--- config.mk ---
export PLATFORM = ihp-sg13g2
export DESIGN_NAME = fixedpt_accumulator
export DESIGN_NICKNAME = d
export VERILOG_FILES = /design/src/rtl/fixedpt_accumulator.sv
export SDC_FILE = /design/constraint.sdc
export NUM_CORES = 1
export LEC_CHECK = 0
export ABC_AREA = 1
export BUFFER_PORTS_ARGS = -buffer_cell sg13g2_buf_2
export CORE_MARGIN = 25
export CORE_UTILIZATION = 60
export CTS_BUF_LIST = sg13g2_buf_2 sg13g2_buf_4 sg13g2_buf_8
export DETAILED_ROUTE_END_ITERATION = 8
export PLACE_DENSITY = 0.9
export SLEW_MARGIN = 10
export SYNTH_ARGS = -nofsm -noshare
export SYNTH_HDL_FRONTEND = slang
export SYNTH_SLANG_ARGS = --single-unit
export TNS_END_PERCENT = 30
--- constraint.sdc ---
create_clock -name clk -period 4.5 [get_ports clk]
set_input_delay 0 -clock clk [delete_from_list [all_inputs] [get_ports clk]]
set_output_delay 0 -clock clk [all_outputs]
set_load 0.1 [all_outputs]
--- src/rtl/fixedpt_accumulator.sv ---
// Signed fixed-point accumulator: sums a stream of product terms and presents
// a saturated n-bit result together with the term count.
//
// state | meaning
// IDLE  | waiting for the first term of a new sum
// ACCUM | adding terms until one is marked final
// DONE  | holding the saturated result until the send handshake
module fixedpt_accumulator #(
  parameter int n = 32,
  parameter int d = 16,
  parameter int g = 8
) (
  input  logic         clk,
  input  logic         reset,
  input  logic         recv_val,
  output logic         recv_rdy,
  input  logic [n-1:0] recv_msg,
  input  logic         recv_last,
  output logic         send_val,
  input  logic         send_rdy,
  output logic [n-1:0] send_msg,
  output logic         send_ovf,
  output logic [7:0]   send_cnt
);

  localparam int aw = n + g;
  // Largest positive value, written as its integer and fraction fields.
  localparam logic [n-1:0] sat_max = {1'b0, {(n-1-d){1'b1}}, {d{1'b1}}};
  localparam logic [n-1:0] sat_min = {1'b1, {(n-1){1'b0}}};

  typedef enum logic [1:0] {IDLE, ACCUM, DONE} state_t;

  state_t        state;
  logic [aw-1:0] acc;
  logic [7:0]    cnt;

  logic [aw-1:0] term_ext;
  logic          recv_fire;
  logic          send_fire;
  logic          term_final;

  assign term_ext   = {{g{recv_msg[n-1]}}, recv_msg};
  assign recv_fire  = recv_val && recv_rdy;
  assign send_fire  = send_val && send_rdy;
  // The 255th term closes the sum so the 8-bit count never wraps.
  assign term_final = recv_last || ((state == ACCUM) && (cnt == 8'd254));

  always_ff @(posedge clk) begin
    if (reset) begin
      state    <= IDLE;
      acc      <= '0;
      cnt      <= '0;
      recv_rdy <= 1'b1;
      send_val <= 1'b0;
    end else begin
      case (state)
        IDLE: begin
          if (recv_fire) begin
            acc <= term_ext;
            cnt <= 8'd1;
            if (term_final) begin
              state    <= DONE;
              recv_rdy <= 1'b0;
              send_val <= 1'b1;
            end else begin
              state <= ACCUM;
            end
          end
        end
        ACCUM: begin
          if (recv_fire) begin
            acc <= acc + term_ext;
            cnt <= cnt + 8'd1;
            if (term_final) begin
              state    <= DONE;
              recv_rdy <= 1'b0;
              send_val <= 1'b1;
            end
          end
        end
        DONE: begin
          if (send_fire) begin
            state    <= IDLE;
            recv_rdy <= 1'b1;
            send_val <= 1'b0;
          end
        end
        default: begin
          state    <= IDLE;
          recv_rdy <= 1'b1;
          send_val <= 1'b0;
        end
      endcase
    end
  end

  // In range when the guard bits and the result sign bit all agree.
  logic [g:0] acc_top;
  logic       in_range;

  assign acc_top  = acc[aw-1:n-1];
  assign in_range = (&acc_top) || (~|acc_top);

  assign send_msg = in_range ? acc[n-1:0] : (acc[aw-1] ? sat_min : sat_max);
  assign send_ovf = ~in_range;
  assign send_cnt = cnt;

endmodule

==> results of run 1 <==
[placed cells by master, fill, tap and decap left out, drive strengths merged, types with 3 or more instances in the layout]
cell type,n
o21ai,56
inv,130
dlygate4sd3,6
a21o,6
a21oi,133
and3,3
xor2,11
xnor2,11
nand2,193
nand2b,12
dfrbpq,52
nor2b,25
nand3,32
nor3,19
nor2,58
buf,126
tiehi,52
[timing repair]
item,in CTS,in global routing
hold buffers,6,0
setup buffers,0,0
hold endpoints to repair,6,0
setup endpoints to repair,0,0
[stage by stage]
step	total power (W)	worst slack, ns	util
4_1_cts	0.00270	1.76	0.710
2_1_floorplan	0.00216	2.13	-
3_5_place_dp	0.00251	1.80	0.692
6_report	0.00270	1.73	0.710
3_3_place_gp	0.00247	1.93	0.692
5_1_grt	0.00285	1.42	0.710
[tightest hold or removal path: stages]
cell and delay, ns:
sg13g2_buf_2 0.07, sg13g2_o21ai_1 0.10, sg13g2_a21oi_1 0.05
[final cells by class]
cell class / instances / area share
clock buffer: 9 / 0.0132
sequential: 52 / 0.257
multi-input combinational: 567 / 0.506
timing repair buffer: 123 / 0.110
inverter: 126 / 0.0726
clock inverter: 4 / 0.00220
tie: 52 / 0.0381
[state kept, by name, indices dropped and copies added (netlist names)]
name	flops
send_val	1
send_cnt	8
recv_rdy	1
state	2
acc	40
[routing by layer]
layer | vias to the layer above | routed length (um) | global-route usage
Metal1 | 2764 | - | -
Metal2 | 2297 | 10100 | 0.239
Metal3 | 214 | 7650 | 0.129
Metal4 | 4 | 1020 | 0.00204
Metal5 | - | 27 | 0
[path summary, 6_finish.rpt]
| path | cells after the start | to | start | slack, ns |
|---|---|---|---|---|
| min reg2reg | 2 | send_cnt[6] | send_cnt[6] | 0.32 |
| min | 3 | acc[26] | recv_msg[26] | 0.02 |
| max reg2reg | 29 | acc[39] | acc[3] | 1.73 |
| max | 29 | acc[39] | acc[3] | 1.73 |
[kinds of logic (layout without fill, tap and decap cells)]
logic type | count (synthesis) | count (layout)
AO/OA/AOI/OAI | 198 | 198
XOR/XNOR | 22 | 22
buffers and inverters | 156 | 262
flip-flops | 52 | 52
other | 1 | 52
AND/OR/NAND/NOR | 347 | 347
[power by group through the flow]
stage	clock, W	combinational, W	sequential, W
detailed placement	0	0.00166	0.000844
floorplan	0	0.00131	0.000853
global placement	0	0.00163	0.000839
finish	0.000189	0.00167	0.000835
CTS	0.000193	0.00167	0.000834
global route	0.000211	0.00180	0.000846
==> summary.md, run 1 <==
- complete, no violations — run status
- 401 — number of design-rule violations left by the first detailed-router iteration
- 0.620 — share of power burned in combinational logic
- 1 — Ys Warns
- 0.296 — area share of the leading cell type in the synthesized netlist
- 79 — Port-buffer cells
- 0.310 — register share of total power
- 5690 uV — peak ir drop on the vdd network
- 5279 — vias
- 0.842 — worst rel slew slack
- sg13g2_dfrbpq_1 — most common flop cell mapped by yosys
- 0.25 ns — worst skew pair latency
- 0.617 — initial standard-cell utilization of the core
- 28800 sq um — Die ar.
- sg13g2_dfrbpq_1 — slowest CP cell
- 361 MHz — Max Freq
- 0.05 ns — clock-pin slew of the registers on the worst-case setup and hold paths
- 0 — Buf/Inv on CP
- 914 — total instance count after detailed placement
- 4 — largest fanout on the critical path
- 30700 um — first-pass GRT wire length
- 0 — count of maximum capacitance violations
- 0 — pins over their fanout limit
- sg13g2_nand2_2 — most frequent cell on the critical path
- 0 — Final Max Tran Viols
- input port to flop — Hold/Removal Path Class
- 9650 sq um — area after detailed placement
- 0 — total inserted antenna cells
- 5124 — via count of the first global-routing pass
- 31 — row cnt
- 52 — clock sink count
- 9 — CTS Buf Count
- 0 ns — Setup Total Neg Slack
- 0.0893 — total global-route track usage
- 0.616 — portion of the clock cycle consumed by the worst path in the final layout
- sg13g2_nand2_1, sg13g2_a21oi_1, sg13g2_inv_1 — most numerous cell types in the synthesized netlist
- 776 — Gate Count Post-Synth
- 0.070 — part of the power in the clock network
- 0.00123 W — Int Pwr
- 0.0231 ns — final worst hold slack
- 0.332 — basic-gate share of the synthesized area counting and, or, nand and nor cells
- 4.62 ns — data required time at the worst endpoint
- 20.2 um — drt wl/cell
- sg13g2_dfrbpq_1, sg13g2_a21oi_1, sg13g2_nand2_1 — main area contributors after synthesis
- 273 nW/um^2 — cell area power density
- 0.0371 — xor and xnor fraction of the mapped netlist area
- 9 — maximum number of pins on one net before global-route repair
- 294 nW — Static Leak
- 52 — Yosys reg bits
- 2.77 ns — Period minus WS final
- 80 — number of placed I/O pins
- sg13g2_buf_4 — Clock Tree Root
- 0.396 ns — actual slew at the worst max-slew pin
- 752 — number of filler instances in the final layout
- no — setup repair after global routing missed its margin
- 0.213 — post-synthesis compound-gate area fraction
- flop — kind of end point of the critical path
- 0.0107 ns — clock skew after layout
- 0.141 — fraction of layout instances using a drive strength above 1
- 170 um — die boundary width
- 0.523 — routability congestion estimate
- 2.89 ns — Worst Path Arrival
- 31 — number of different library cells in the post-synthesis netlist
- built — clock tree from TritonCTS
- 0 — # DRC
- 4 — number of iterations in the first detailed-routing pass
- 2550 sq um — area taken by flip-flops and latches
- 0.296 — proportion of synthesized chip area in sequential cells
- 15.0% — Area growth syn-to-layout
- 0 — number of failing hold endpoints at the final stage
- 968 — number of nets in the finished design
- 3 — maximum level of the CTS H-tree
- 5.66 — vias per std cell
- 0 — multiplexer share of the synthesized area
- 15500 um — placed wire-length estimate after detailed placement
- flop — Setup crit start kind
- 0.543 — share of total power consumed by net switching
- 0 — count of nets left with antenna violations after detail routing
- sg13g2_dfrbpq_1 — largest area contributor in the synthesized netlist
- 8610 sq um — synthesized area
- 933 — post-layout instance count excluding filler cells
- 0.00147 W — total net switching power
- 2 — Clock Tree Buf Depth
- simple AND/OR/NAND/NOR gates — main combinational cell family by area after synthesis
- sg13g2_nand2_1 — most frequently used cell type in the post-synthesis netlist
- 11.1 sq um — average cell area after synthesis
- 0 — setup-violating endpoint count in the final report
- 0 — overflow left after global routing
- 0 — antenna violations before repair
- 0 — post-CTS resize count
- 0 — number of tap instances
- 0.33 ns — longest individual stage delay on the worst path
- 18800 um — Total Routed Length
- flop to flop — critical setup path kind
- 5010 sq um — area of combinational cells with multiple inputs
- 9900 sq um — Final Cell Area
- 13900 sq um — Core Footprint
- 170 um — Die Y-Extent
- simple AND/OR/NAND/NOR gates — critical path's top delay family
No activity file was read; power rests on OpenSTA's default activity.
==> run 2, diff against run 1 <==
- ABC_AREA: 1 -> 0
- PLACE_DENSITY: 0.9 -> 0.88
- clock period: 4.5 -> 2.7 ns (I/O delays scaled with it)
==> summary.md, run 2 <==
- 10800 sq um — Final Cell Area, was 9900 sq um
- 434 — number of design-rule violations left by the first detailed-router iteration, was 401
- flop to flop — critical setup path kind, unchanged
- 9890 um — Metal3 wire len, was 7650 um
- 0.526 — routability congestion estimate, was 0.523
- 0.610 — initial standard-cell utilization of the core, was 0.617
- complete, no violations — run status, unchanged
- 0.424 — register share of total power, was 0.310
- 0.00864 ns — clock skew after layout, was 0.0107 ns
- 35800 um — first-pass GRT wire length, was 30700 um
- 40 — Largest register FFs, unchanged
- 2.39 ns — Period minus WS final, was 2.77 ns
- 971 — number of nets in the finished design, was 968
- input port to flop — Hold/Removal Path Class, unchanged
- flop — Setup crit start kind, unchanged
- 0 — post-CTS resize count, unchanged
- 12.1 sq um — average cell area after synthesis, was 11.1 sq um
- 922 — total instance count after detailed placement, was 914
- 0 — antenna violations before repair, unchanged
- 2.49 ns — Worst Path Arrival, was 2.89 ns
- 837 — Gate Count Post-Synth, was 776
- 2520 uV — peak ir drop on the vdd network, was 5690 uV
- 11300 um — DRT Metal2 WL, was 10100 um
- 0.871 — worst rel slew slack, was 0.842
- 0 — count of nets left with antenna violations after detail routing, unchanged
- 0.432 — share of total power consumed by net switching, was 0.543
- 80 — number of placed I/O pins, unchanged
- 401 nW — Static Leak, was 294 nW
- 0.24 ns — worst skew pair latency, was 0.25 ns
- 79 — Port-buffer cells, unchanged
- 6.44 — vias per std cell, was 5.66
- 0 — number of failing hold endpoints at the final stage, unchanged
- 0 — Final Max Tran Viols, unchanged
- 2 — Clock Tree Buf Depth, unchanged
- 0.251 — area share of the leading cell type in the synthesized netlist, was 0.296
- 0.0905 — total global-route track usage, was 0.0893
- 0 — pins over their fanout limit, unchanged
- 1 — Ys Warns, unchanged
- sg13g2_buf_4 — Clock Tree Root, unchanged
- 0 — count of maximum capacitance violations, unchanged
- 0.26 ns — longest individual stage delay on the worst path, was 0.33 ns
- 0.323 ns — actual slew at the worst max-slew pin, was 0.396 ns
- 2.80 ns — data required time at the worst endpoint, was 4.62 ns
- 3 — maximum level of the CTS H-tree, unchanged
- 32400 sq um — Die ar., was 28800 sq um
- sg13g2_dfrbpq_1 — largest area contributor in the synthesized netlist, unchanged
- 0 — Post-CTS Setup Inserts, unchanged
- 52 — clock sink count, unchanged
- sg13g2_dfrbpq_1 — slowest CP cell, unchanged
- 180 um — die boundary width, was 170 um
- 9 — CTS Buf Count, unchanged
- 1090 um — total Metal4 wirelength after detailed routing, was 1020 um
- 17900 um — placed wire-length estimate after detailed placement, was 15500 um
- 0.461 — share of power burned in combinational logic, was 0.620
- 0.00119 W — total net switching power, was 0.00147 W
- 34 — row cnt, was 31
- 927 — number of filler instances in the final layout, was 752
- 0 — setup-violating endpoint count in the final report, unchanged
- 6360 sq um — area of combinational cells with multiple inputs, was 5010 sq um
- 6030 — vias, was 5279
- 0.00157 W — Int Pwr, was 0.00123 W
- sg13g2_nor2_1, sg13g2_o21ai_1, sg13g2_buf_2, sg13g2_a21oi_1, sg13g2_nand2_1 — top library cells by usage in the layout, fill and taps aside, was sg13g2_nand2_1, sg13g2_a21oi_1, sg13g2_inv_1, sg13g2_buf_2, sg13g2_o21ai_1
- 255 nW/um^2 — cell area power density, was 273 nW/um^2
- built — clock tree from TritonCTS, unchanged
- 9 — maximum number of pins on one net before global-route repair, unchanged
- 22300 um — Total Routed Length, was 18800 um
- 10200 sq um — synthesized area, was 8610 sq um
- 0.05 ns — clock-pin slew of the registers on the worst-case setup and hold paths, about the same
- sg13g2_nor2_1, sg13g2_o21ai_1, sg13g2_a21oi_1 — most numerous cell types in the synthesized netlist, was sg13g2_nand2_1, sg13g2_a21oi_1, sg13g2_inv_1
- 0 ns — Setup Total Neg Slack, unchanged
- 6.72% — Area growth syn-to-layout, was 15.0%
- 0 — total inserted antenna cells, unchanged
- no — setup repair after global routing missed its margin, unchanged
- 5786 — via count of the first global-routing pass, was 5124
- 23.8 um — drt wl/cell, was 20.2 um
- 0 — # DRC, unchanged
- 0.251 — proportion of synthesized chip area in sequential cells, was 0.296
- 2550 sq um — area taken by flip-flops and latches, unchanged
- acc — largest register by flop count, unchanged
- 419 MHz — Max Freq, was 361 MHz
- 0.885 — portion of the clock cycle consumed by the worst path in the final layout, was 0.616
- a22oi_1, o21ai_1, a21o_2, nand4_1, a21oi_2, o21ai_1, a221oi_1, nor3_2, buf_1, mux2_1, mux2_1, nor3_1 — critical-path cell list
- 5 — number of iterations in the first detailed-routing pass, was 4
- 10700 sq um — area after detailed placement, was 9650 sq um
- 52 — Yosys reg bits, unchanged
- 8 — largest fanout on the critical path, was 4
- 16700 sq um — Core Footprint, was 13900 sq um
- flop — kind of end point of the critical path, unchanged
- 180 um — Die Y-Extent, was 170 um
- sg13g2_dfrbpq_1, sg13g2_o21ai_1, sg13g2_a21oi_1 — main area contributors after synthesis, was sg13g2_dfrbpq_1, sg13g2_a21oi_1, sg13g2_nand2_1
- 1 — hold-fix buffer count after cts, was 6
- 0.115 — part of the power in the clock network, was 0.070
- sg13g2_dfrbpq_1 — most common flop cell mapped by yosys, unchanged
- 0.109 — fraction of layout instances using a drive strength above 1, was 0.141
- 0 — overflow left after global routing, unchanged
- 936 — post-layout instance count excluding filler cells, was 933
- 0 — number of tap instances, unchanged
- 42 — number of different library cells in the post-synthesis netlist, was 31
run 2: changes by cell type in the layout (fill, tap and decap cells not counted), sizes merged, moves of 27 or more:
cell    previous run  this run
nor2              58        89
o21ai             56        88
inv              130        56
mux2               0        30
nand2            193        68
and2               1        28
a21oi            133        79
a221oi             2        29
run 2: cell type report:
| cell class | instances | area share |
|---|---|---|
| Clock inverter | 4 | 0.00201 |
| Sequential cell | 52 | 0.235 |
| Tie cell | 52 | 0.0348 |
| Timing Repair Buffer | 132 | 0.102 |
| Clock buffer | 9 | 0.0121 |
| Inverter | 52 | 0.0263 |
| Multi-Input combinational cell | 635 | 0.587 |
run 2: logic make-up after synthesis:
kind of cell	Yosys count	share of synthesized area
buffers and inverters	149	0.122
AO/OA/AOI/OAI	230	0.231
other	1	0.000715
flip-flops	52	0.251
AND/OR/NAND/NOR	350	0.306
multiplexers	30	0.0536
XOR/XNOR	25	0.0357
run 2: metal layers:
layer | track usage | vias up | part of all wire
Metal1 | - | 3083 | -
Metal3 | 0.142 | 235 | 0.44
Metal2 | 0.226 | 2712 | 0.51
Metal5 | 0 | - | 0
Metal4 | 0.00366 | 0 | 0.049
run 2: worst paths after layout:
kind                    start        to  slack [ns]  cells past startpoint
hold / removal    recv_msg[0]    acc[0]        0.01                      3
setup reg to reg       acc[1]   acc[34]        0.31                     12
setup / recovery       acc[1]   acc[34]        0.31                     12
hold reg to reg      recv_rdy  recv_rdy        0.34                      2
run 2: power groups by stage:
stage	sequential, W	clock (W)	combinational (W)
CTS	0.00117	0.000325	0.00127
floorplan	0.00116	0	0.00106
global route	0.00118	0.000353	0.00135
finish	0.00117	0.000318	0.00127
global placement	0.00118	0	0.00125
detailed placement	0.00118	0	0.00126
run 2: critical path: cells and delay by family, from the launching register on:
kind	cells	cell delay, ns
AOI/OAI and AO/OA	6	1.09
and+or+nand+nor	3	0.42
muxes	2	0.33
DFF	1	0.26
buffers and inverters	1	0.16
run 2: per-stage QoR:
stage	hold WS, ns	util	total power, W	setup WS (ns)
6_report	0.0150	0.651	0.00276	0.312
5_1_grt	0.0000700	0.651	0.00288	0.0744
3_3_place_gp	0.179	0.640	0.00243	0.442
4_1_cts	0.00136	0.651	0.00276	0.339
2_1_floorplan	0.117	-	0.00222	0.705
3_5_place_dp	0.183	0.640	0.00245	0.367
==> run 3, diff against run 2 <==
- REMOVE_ABC_BUFFERS: not set -> 1
==> summary.md, run 3 (synthesis gave the netlist of run 2 again) <==
- 969 — number of nets in the finished design, was 971
- 180 um — Die Y-Extent, unchanged
- 254 nW/um^2 — cell area power density, was 255 nW/um^2
- 32400 sq um — Die ar., unchanged
- 957 — number of filler instances in the final layout, was 927
- 0.05 ns — clock-pin slew of the registers on the worst-case setup and hold paths, about the same
- sg13g2_buf_4 — Clock Tree Root, unchanged
- 6.32 — vias per std cell, was 6.44
- 34 — row cnt, unchanged
- 0 — total inserted antenna cells, unchanged
- 79 — Port-buffer cells, unchanged
- 0 — pins over their fanout limit, unchanged
- 180 um — die boundary width, unchanged
- 0 — count of maximum capacitance violations, unchanged
- 2.54 ns — Worst Path Arrival, was 2.49 ns
- 40 — Largest register FFs, unchanged
- flop — kind of end point of the critical path, unchanged
- 2.44 ns — Period minus WS final, was 2.39 ns
- 0 — overflow left after global routing, unchanged
- 0 — number of tap instances, unchanged
- acc — largest register by flop count, unchanged
- 0.830 — worst rel slew slack, was 0.871
- 0 — number of failing hold endpoints at the final stage, unchanged
- 21900 um — Total Routed Length, was 22300 um
- complete, no violations — run status, unchanged
- 0.00119 W — total net switching power, about the same
- 16700 sq um — Core Footprint, unchanged
- 9 — maximum number of pins on one net before global-route repair, unchanged
- 0.459 — share of power burned in combinational logic, was 0.461
- acc[35] — endpoint of the lowest-slack register-to-register path, was acc[34]
- 0.425 — register share of total power, was 0.424
- 6.68% — Area growth syn-to-layout, was 6.72%
- 0.00157 W — Int Pwr, about the same
- 5 — number of iterations in the first detailed-routing pass, unchanged
- 9 — CTS Buf Count, unchanged
- 0.116 — part of the power in the clock network, was 0.115
- 5611 — via count of the first global-routing pass, was 5786
- 17400 um — placed wire-length estimate after detailed placement, was 17900 um
- 0.26 ns — flop-to-flop setup slack, was 0.31 ns
- 0.427 ns — actual slew at the worst max-slew pin, was 0.323 ns
- 0.904 — portion of the clock cycle consumed by the worst path in the final layout, was 0.885
- 2430 uV — peak ir drop on the vdd network, was 2520 uV
- 0 ns — Setup Total Neg Slack, unchanged
- 2.80 ns — data required time at the worst endpoint, about the same
- 0.00773 ns — clock skew after layout, was 0.00864 ns
- 23.4 um — drt wl/cell, was 23.8 um
- input port to flop — Hold/Removal Path Class, unchanged
- 934 — post-layout instance count excluding filler cells, was 936
- 8 — largest fanout on the critical path, unchanged
- acc[20] — worst reg2reg path startpoint, was acc[1]
- 454 — number of design-rule violations left by the first detailed-router iteration, was 434
- 919 — total instance count after detailed placement, was 922
- built — clock tree from TritonCTS, unchanged
- 0 — setup-violating endpoint count in the final report, unchanged
- 0 — Final Max Tran Viols, unchanged
- 10800 sq um — Final Cell Area, about the same
- 0.0890 — total global-route track usage, was 0.0905
- no — setup repair after global routing missed its margin, unchanged
- 0.110 — fraction of layout instances using a drive strength above 1, was 0.109
- 0 — antenna violations before repair, unchanged
- 2 — Clock Tree Buf Depth, unchanged
- 52 — clock sink count, unchanged
- 0 — # DRC, unchanged
- 12 — number of cells traversed by the worst register-to-register path, unchanged
- acc[20] — Critical Path Start, was acc[1]
- 0 — count of nets left with antenna violations after detail routing, unchanged
- acc[35] — Worst setup endpoint, was acc[34]
- 3 — maximum level of the CTS H-tree, unchanged
- 10600 sq um — area after detailed placement, was 10700 sq um
- 394 nW — Static Leak, was 401 nW
- 5904 — vias, was 6030
- 0.431 — share of total power consumed by net switching, was 0.432
- 410 MHz — Max Freq, was 419 MHz
- flop to flop — critical setup path kind, unchanged
- sg13g2_nor2_1, sg13g2_o21ai_1, sg13g2_buf_2, sg13g2_a21oi_1, sg13g2_nand2_1 — top library cells by usage in the layout, fill and taps aside, unchanged
- 0.610 — initial standard-cell utilization of the core, unchanged
- 80 — number of placed I/O pins, unchanged
- 0.498 — routability congestion estimate, was 0.526
- 35300 um — first-pass GRT wire length, was 35800 um
- 0.24 ns — worst skew pair latency, about the same
- flop — Setup crit start kind, unchanged
[run 3: timing repair]
item	4_1_cts	5_1_grt
setup buffers	0	0
hold endpoints to repair	5	0
setup endpoints to repair	0	2
gates resized for setup	0	1
hold buffers	2	0
[run 3: through the flow]
step | hold slack, ns | setup slack, ns | power, W | util
after floorplan | 0.0527 | 0.443 | 0.00213 | -
after global placement | 0.206 | 0.419 | 0.00243 | 0.639
after detailed placement | 0.207 | 0.299 | 0.00245 | 0.639
after CTS | 0.00103 | 0.219 | 0.00276 | 0.650
after global routing | 0.00271 | 0.0607 | 0.00288 | 0.650
final | 0.0110 | 0.258 | 0.00276 | 0.650
[run 3: how the worst min path moves through the flow]
stage | from | end | slack, ns | cells after the start
global route | recv_msg[16] | acc[16] | 0.003 | 3
floorplan | reset | acc[1] | 0.05 | 1
global placement | reset | acc[39] | 0.21 | 2
CTS | recv_msg[16] | acc[16] | 0.001 | 3
finish | recv_msg[16] | acc[16] | 0.01 | 3
detailed placement | reset | acc[39] | 0.21 | 2
[run 3: area by class of cell]
type                    count  area [sq um]  area share
clock buffers               9           131      0.0121
clock inverters             4          21.8     0.00201
inverters                  52           285      0.0263
multi-input cells         635          6360       0.587
flip-flops and latches     52          2550       0.235
tie cells                  52           377      0.0348
repair buffers            130          1110       0.102
[run 3: metal layers]
layer / vias up / routed length (um) / GRT usage
Metal5: - / 0 / 0
Metal4: 0 / 978 / 0.000542
Metal2: 2606 / 11300 / 0.231
Metal1: 3072 / - / -
Metal3: 226 / 9540 / 0.135
[run 3: worst max-delay path, cell delays in order, from the launching register on]
cell,delay [ns]
sg13g2_dfrbpq_1,0.24
sg13g2_and2_1,0.13
sg13g2_a221oi_1,0.19
sg13g2_a22oi_1,0.19
sg13g2_a221oi_1,0.26
sg13g2_o21ai_1,0.13
sg13g2_o21ai_1,0.19
sg13g2_a221oi_1,0.15
sg13g2_nor3_2,0.20
sg13g2_buf_2,0.19
sg13g2_mux2_1,0.19
sg13g2_a21o_1,0.12
sg13g2_a221oi_1,0.11
[run 3: power groups by stage]
| stage | registers, W | logic (W) | clock network (W) |
|---|---|---|---|
| after detailed placement | 0.00119 | 0.00126 | 0 |
| after CTS | 0.00117 | 0.00127 | 0.000326 |
| after floorplan | 0.00120 | 0.000934 | 0 |
| after global placement | 0.00118 | 0.00125 | 0 |
| after global routing | 0.00118 | 0.00135 | 0.000353 |
| final | 0.00117 | 0.00126 | 0.000320 |
